$ cat src/rtl/fetch_pkg.sv
// Types and constants shared between the fetch and decode stages:
// FSM encoding, the canonical NOP, and the IF/DE pipeline register layout.
package fetch_pkg;

  localparam int unsigned XLEN = 32;

  // addi x0, x0, 0
  localparam logic [XLEN-1:0] NOP_INST = 32'h0000_0013;

  typedef enum logic [1:0] {
    BOOT = 2'd0,
    RUN  = 2'd1,
    HALT = 2'd2
  } fetch_state_e;

  typedef struct packed {
    logic [XLEN-1:0] inst;
    logic [XLEN-1:0] pc;
    logic            err;
  } if_de_t;

  function automatic logic [XLEN-1:0] word_align(input logic [XLEN-1:0] addr);
    return {addr[XLEN-1:2], 2'b00};
  endfunction

endpackage

$ cat src/rtl/fetch_unit.sv
// RV32 instruction fetch stage: PC register, inst_mem address, and IF/DE
// register offered to decode over valid/ready, with redirect, halt and range flag.
module fetch_unit
  import fetch_pkg::*;
#(
  parameter int unsigned     REG_SIZE       = 32,
  parameter int unsigned     MEM_SIZE_IN_KB = 1,
  parameter logic [31:0]     RESET_PC       = 32'h0000_0000
) (
  input  logic                clk_i,
  input  logic                rst_ni,
  output logic [REG_SIZE-1:0] addr_o,
  input  logic [REG_SIZE-1:0] inst_i,
  input  logic                redirect_i,
  input  logic [REG_SIZE-1:0] redirect_pc_i,
  input  logic                halt_i,
  output logic                out_valid_o,
  input  logic                out_ready_i,
  output logic [REG_SIZE-1:0] out_inst_o,
  output logic [REG_SIZE-1:0] out_pc_o,
  output logic                out_err_o,
  output logic                misalign_o
);

  localparam logic [REG_SIZE-1:0] MEM_BYTES = REG_SIZE'(MEM_SIZE_IN_KB * 1024);
  localparam logic [REG_SIZE-1:0] PC_STEP   = REG_SIZE'(4);

  localparam if_de_t IF_DE_RESET = '{inst: NOP_INST, pc: '0, err: 1'b0};

  fetch_state_e        state_q, state_d;
  logic [REG_SIZE-1:0] pc_q, pc_d;
  if_de_t              if_de_q, if_de_d;
  logic                valid_q, valid_d;
  logic                misalign_q, misalign_d;
  logic                fire;
  logic                out_of_range;

  // Next-state, PC and IF/DE register update; redirect outranks everything.
  always_comb begin
    state_d      = state_q;
    pc_d         = pc_q;
    if_de_d      = if_de_q;
    valid_d      = valid_q;
    misalign_d   = 1'b0;
    out_of_range = (pc_q >= MEM_BYTES);
    fire         = (state_q == RUN) && !halt_i && !redirect_i
                   && (!valid_q || out_ready_i);

    case (state_q)
      BOOT:    state_d = RUN;
      RUN:     if (halt_i && !redirect_i) state_d = HALT;
               else                       state_d = RUN;
      HALT:    if (redirect_i) state_d = RUN;
               else            state_d = HALT;
      default: state_d = BOOT;
    endcase

    if (redirect_i) begin
      pc_d       = word_align(redirect_pc_i);
      valid_d    = 1'b0;
      misalign_d = |redirect_pc_i[1:0];
    end else if (fire) begin
      if_de_d.inst = out_of_range ? NOP_INST : inst_i;
      if_de_d.pc   = pc_q;
      if_de_d.err  = out_of_range;
      valid_d      = 1'b1;
      pc_d         = pc_q + PC_STEP;
    end else if (valid_q && out_ready_i) begin
      valid_d = 1'b0;
    end else begin
      valid_d = valid_q;
    end
  end

  // State, PC and IF/DE registers.
  always_ff @(posedge clk_i or negedge rst_ni) begin
    if (!rst_ni) begin
      state_q    <= BOOT;
      pc_q       <= RESET_PC;
      if_de_q    <= IF_DE_RESET;
      valid_q    <= 1'b0;
      misalign_q <= 1'b0;
    end else begin
      state_q    <= state_d;
      pc_q       <= pc_d;
      if_de_q    <= if_de_d;
      valid_q    <= valid_d;
      misalign_q <= misalign_d;
    end
  end

  assign addr_o      = pc_q;
  assign out_valid_o = valid_q;
  assign out_inst_o  = if_de_q.inst;
  assign out_pc_o    = if_de_q.pc;
  assign out_err_o   = if_de_q.err;
  assign misalign_o  = misalign_q;

endmodule

$ cat config.mk
export PLATFORM = ihp-sg13g2
export DESIGN_NAME = fetch_unit
export DESIGN_NICKNAME = d
export VERILOG_FILES = /design/src/rtl/fetch_pkg.sv /design/src/rtl/fetch_unit.sv
export SDC_FILE = /design/constraint.sdc
export NUM_CORES = 1
export LEC_CHECK = 0
export BUFFER_PORTS_ARGS = -buffer_cell sg13g2_buf_2
export CORE_UTILIZATION = 25
export DETAILED_ROUTE_END_ITERATION = 10
export HOLD_SLACK_MARGIN = 0.02
export SLEW_MARGIN = 15
export SYNTH_ARGS = -nofsm -noshare
export SYNTH_HDL_FRONTEND = slang
export SYNTH_SLANG_ARGS = --single-unit
$ cat constraint.sdc
create_clock -name clk_i -period 2.2 [get_ports clk_i]
set_input_delay 0.22 -clock clk_i [delete_from_list [all_inputs] [get_ports clk_i]]
set_output_delay 0.22 -clock clk_i [all_outputs]
set_load 0.02 [all_outputs]
# After elaboration in Yosys (flattened, before gate mapping)
# Cells that the tools add are included.
[op_classes]
addsub = 1
multipliers = 0
n_div = 0
order_cmp = 1
n_eq_ne = 2
shifts = 0
n_mux = 10
bitwise = 1
n_reduce_logical = 14
[op_table]
columns = ["cell", "count"]
rows = [
  ["32-bit two-way mux", 3],
  ["32-bit by 3-bit adder with 32-bit output, second input constant", 1],
  ["32-bit by 11-bit >= comparator with 1-bit output, second input constant", 1],
  ["2-bit case mux with 3 select lines", 1],
  ["1-bit logical AND", 5],
  ["1-bit two-way mux", 4],
  ["2-bit two-way mux", 2],
  ["1-bit zero test", 3],
  ["3-bit nonzero test", 1],
  ["2-bit by 1-bit == test with 1-bit output, second input constant", 1],
  ["2-bit == test, second input constant", 1],
  ["2-bit zero test", 1],
  ["2-bit AND reduction", 1],
  ["2-bit nonzero test", 1],
  ["2-bit OR reduction", 1],
  ["1-bit logical OR", 1],
  ["1-bit inverter", 1],
]
[totals]
register_bits = 101
latch_bits = 0
ram_bits = 0
romBits = 0
input_bits = 69
out_inout_bits = 99
mem_count = 0

# Longest topological paths before layout
[logic_depth]
ltp_word = 6
mapped_depth = 8
mapped_depth_nobuf = 5

# Least setup slack after synthesis
# No wires, ideal clock.
[synth_path]
path_kind = "register to register"
start = "register pc_q[10], in the netlist addr_o[10]"
end = "register pc_q[26], in the netlist addr_o[26]"
setup_ns = 0.126
arrival_ns = 1.153
setup_slack_ns = 0.920
path_stages_with_launch = 6
n_path_buf = 0
cell_sequence = "dfrbpq_1 -> and4_2 -> nand4_1 -> nor4_1 -> xnor2_1 -> o21ai_1"
[synth_between]
elab_chain_len = 3
[synth_rtl]
columns = ["item", "line", "rtl"]
rows = [
  ["from (decl)", "fetch_unit.sv:31", "logic [REG_SIZE-1:0] pc_q, pc_d;"],
  ["from (signal assigned)", "fetch_unit.sv:85", "pc_q <= pc_d;"],
  ["32-bit by 3-bit adder with 32-bit output", "fetch_unit.sv:67", "pc_d = pc_q + PC_STEP;"],
  ["32-bit two-way mux", "fetch_unit.sv:62", "end else if (fire) begin"],
  ["32-bit two-way mux", "fetch_unit.sv:58", "if (redirect_i) begin"],
]
# No other way between the ends. The select of a mux whose other input is x is not followed.
# A chain may end at the register's enable or synchronous reset.

# Worst setup path after layout
[layout_path]
start = "register pc_q[10], in the netlist addr_o[10]"
end = "register if_de_q (netlist bit out_inst_o[29])"
[layout_between]
elab_chain_len = 2
[layout_rtl]
columns = ["item", "line", "rtl"]
rows = [
  ["32-bit by 11-bit >= comparator with 1-bit output", "fetch_unit.sv:45", "out_of_range = (pc_q >= MEM_BYTES);"],
  ["32-bit two-way mux", "fetch_unit.sv:63", "if_de_d.inst = out_of_range ? NOP_INST : inst_i;"],
  ["to (signal assigned)", "fetch_unit.sv:86", "if_de_q <= if_de_d;"],
  ["to (decl)", "fetch_unit.sv:32", "if_de_t if_de_q, if_de_d;"],
]
# No other way between the ends.

==> metrics.md <==
| Metric | Value |
|---|---|
| Leak pwr | 1386 nW |
| Number of I/O port buffers | 163 |
| Metal2 wire length | 10,670 µm |
| Iteration-0 DRC count of the detailed router | 104 |
| Remaining Overflow, GRT | 0 |
| Clock sinks | 97 |
| Hold wc startpoint | inst_i[0] |
| Critical Path Fanout Max | 8 |
| RSZ-0062 raised after global routing | no |
| Row count | 47 |
| Metal3 WL | around 9400 µm |
| Worst skew pair latency | ~300 ps |
| Clock buffer depth | 2 |
| Initial antenna violation count | 0 |
| Fraction of layout cells with a size suffix above 1 | around 29% |
| Setup CP Type | reg -> reg |
| Post-Syn Area per Cell | ~18 µm² |
| R2R Path Start | addr_o[10] |
| Vias | 3,679 |
| Setup bufs post-CTS | 0 |
| R2r setup slk | slightly below 600 ps |
| Status | finished, violations left |
| Max Slew Vio Count | 0 |
| Failing checks | max-fanout violations |
| # diodes | 0 |
| Most frequent cells in the layout | buf_2, dfrbpq_1, nand2_1, o21ai_1, inv_1 |
| Worst Reg-to-Reg Cells | 7 |
| Final Skew | 5.663 ps |
| Cts hold-fix bufs | 0 |
| Number of global-route vias before repair | 3,912 |
| Setup_tns | 0 ps |
| Synth cell types | 30 |
| Routability Congestion | 0.5124 |
| Post-Route WL | ~20,000 µm |
| Synthesis Warnings | 1 |
| Final antenna-violating net count | 0 |
| Startpoint Class | register |
| Starting density of the core | 25.37% |
| DR WL/cell | 30.71 µm |
| Post-synthesis register bit count | 97 |
| Power density cells | 492.6 nW/µm² |
| Remaining DRCs | 0 |
| CTS tree | done |
| Pwr Total | 5.196 mW |
| Nets | 713 |
| Chip Width | 214.7 µm |
| First-pass GRT wire length | approximately 30,000 µm |
| Max Freq | 0.6226 GHz |
| Die ar. | 46,080 µm² |
| Sequential area share after synthesis | between 50 and 60% |
| Max_slew headroom | 84.94% |
| Gr usage total | 5.811% |
| Post-DP HPWL | 16,130 µm |
| Top-area cell type share of the netlist area | 58.88% |
| Worst hold path depth | 2 |
| Final Hold Fails | 0 |
| Drt pass-1 iters | 4 |
| Final period util | 73.01% |
| Die height | 214.7 µm |
| Num CTS Buffers | 17 |
| CTS root buf | buf_8 |
| Core area | 31,810 µm² |
| H-tree levels | 4 |
| Min Tclk post-route | ~1600 ps |
| Tap cells | 0 |
| P&R area growth vs syn | 30.71% |
| Metal4 WL | around 110 µm |
| Final setup viols | 0 |
| Cell count after synthesis | 440 |
| IO Pins | 168 |
| Worst-Margin Slew | 377.6 ps |
| Top post-synthesis cells by area | dfrbpq_1, o21ai_1, nand2_1 |
| Commonest non-fill, non-tap cell in the layout | buf_2 |
| RR Endpoint | out_inst_o[29] |
| Hold slack final | 65.65 ps |
| Max IR drop VDD | 5.705 mV |
| CP Capture Type | register |
| CP startpoint | addr_o[10] |
| HP Class | in -> reg |
| Reg clk slew, reported paths | 30 ps |
| Vias per inst | 5.600 |
| Pins over their fanout limit | 1 |
| Hold Path End | out_inst_o[0] |
| Max-Cap Viols | 0 |
| Post-layout util | 33.16% |
| Netlist Area Pre-Place | 8070 µm² |
| Area leader, netlist | dfrbpq_1 |
| Largest net degree at the start of global routing | 17 |
| CP arrival | approximately 1800 ps |
| Post_cts resized | 0 |
| Worst Path Required | 2360 ps |
[layout make-up]
type                       count  area [µm²]
fill                        2092       21260
sequential                    97        4752
multi-input combinational    273        2869
timing repair buffer         210        1845
clock buffer                  17       749.3
inverter                      41       223.2
clock inverter                15       81.65
tie                            4       29.03
[power by group]
group          internal, mW  switching (mW)  total (mW)
logic                 0.312           0.385       0.696
registers              2.70           0.125        2.83
clock network          1.11           0.563        1.67
total                  4.12            1.07        5.20
[worst max-delay path, cell delays in order, from the launching register on]
cell and delay, ps:
dfrbpq_1 230, nor4_1 260, nand4_1 160, nor4_1 240, nand2_1 100, buf_1 180
buf_1 190, o21ai_1 110
[worst max path at each step]
stage | end | slack (ps) | cells past startpoint
floorplan | addr_o[26] | 920 | 5
global placement | out_inst_o[19] | 590 | 7
detailed placement | out_inst_o[4] | 570 | 7
CTS | out_inst_o[29] | 550 | 7
global route | out_inst_o[11] | 410 | 7
finish | out_inst_o[29] | 590 | 7
[registers in the layout, summed over array words and instances, names as in the netlist]
signal and cells:
out_inst_o 32, addr_o 30, out_pc_o 30, state_q 2, misalign_o 1, out_err_o 1
out_valid_o 1
[metrics by stage]
step           setup slack, ps  instances  instance area (µm²)
6_report                 593.9        657                10550
5_1_grt                  414.1        657                10550
4_1_cts                  553.9        657                10550
3_5_place_dp             572.8        625                 9718
3_3_place_gp             588.8        625                 9718
2_1_floorplan            920.4        443                 8092
[cell usage after synthesis (all sizes together)]
cell and number:
buf 28, nor2b 2, a21oi 4, a21o 1, nor2 5, nand2 76
inv 41, nand3 7, o21ai 65, a22oi 2, and4 4, dfrbpq 97
tielo 1, nor4 25, xnor2 22, or4 1, mux2 28, xor2 6
nand4 11, and2 4, and3 3, nor3 6, nand2b 1
[metal layers]
layer / GRT usage (%) / share of wire, % / vias up
Metal4: 0 / 0.56 / 2
Metal5: 0 / 0.035 / -
Metal1: - / - / 1986
Metal2: 13.80 / 53 / 1669
Metal3: 9.800 / 47 / 22
[kinds of logic after synthesis]
family | share of synthesized area, %
muxes | 6.318
other | 0.08993
DFF | 58.88
buffers and inverters | 5.486
xor gates and xnor gates | 5.036
and+or+nand+nor | 16.01
AOI/OAI and AO/OA | 8.183
(Power assumes the default switching activity.)
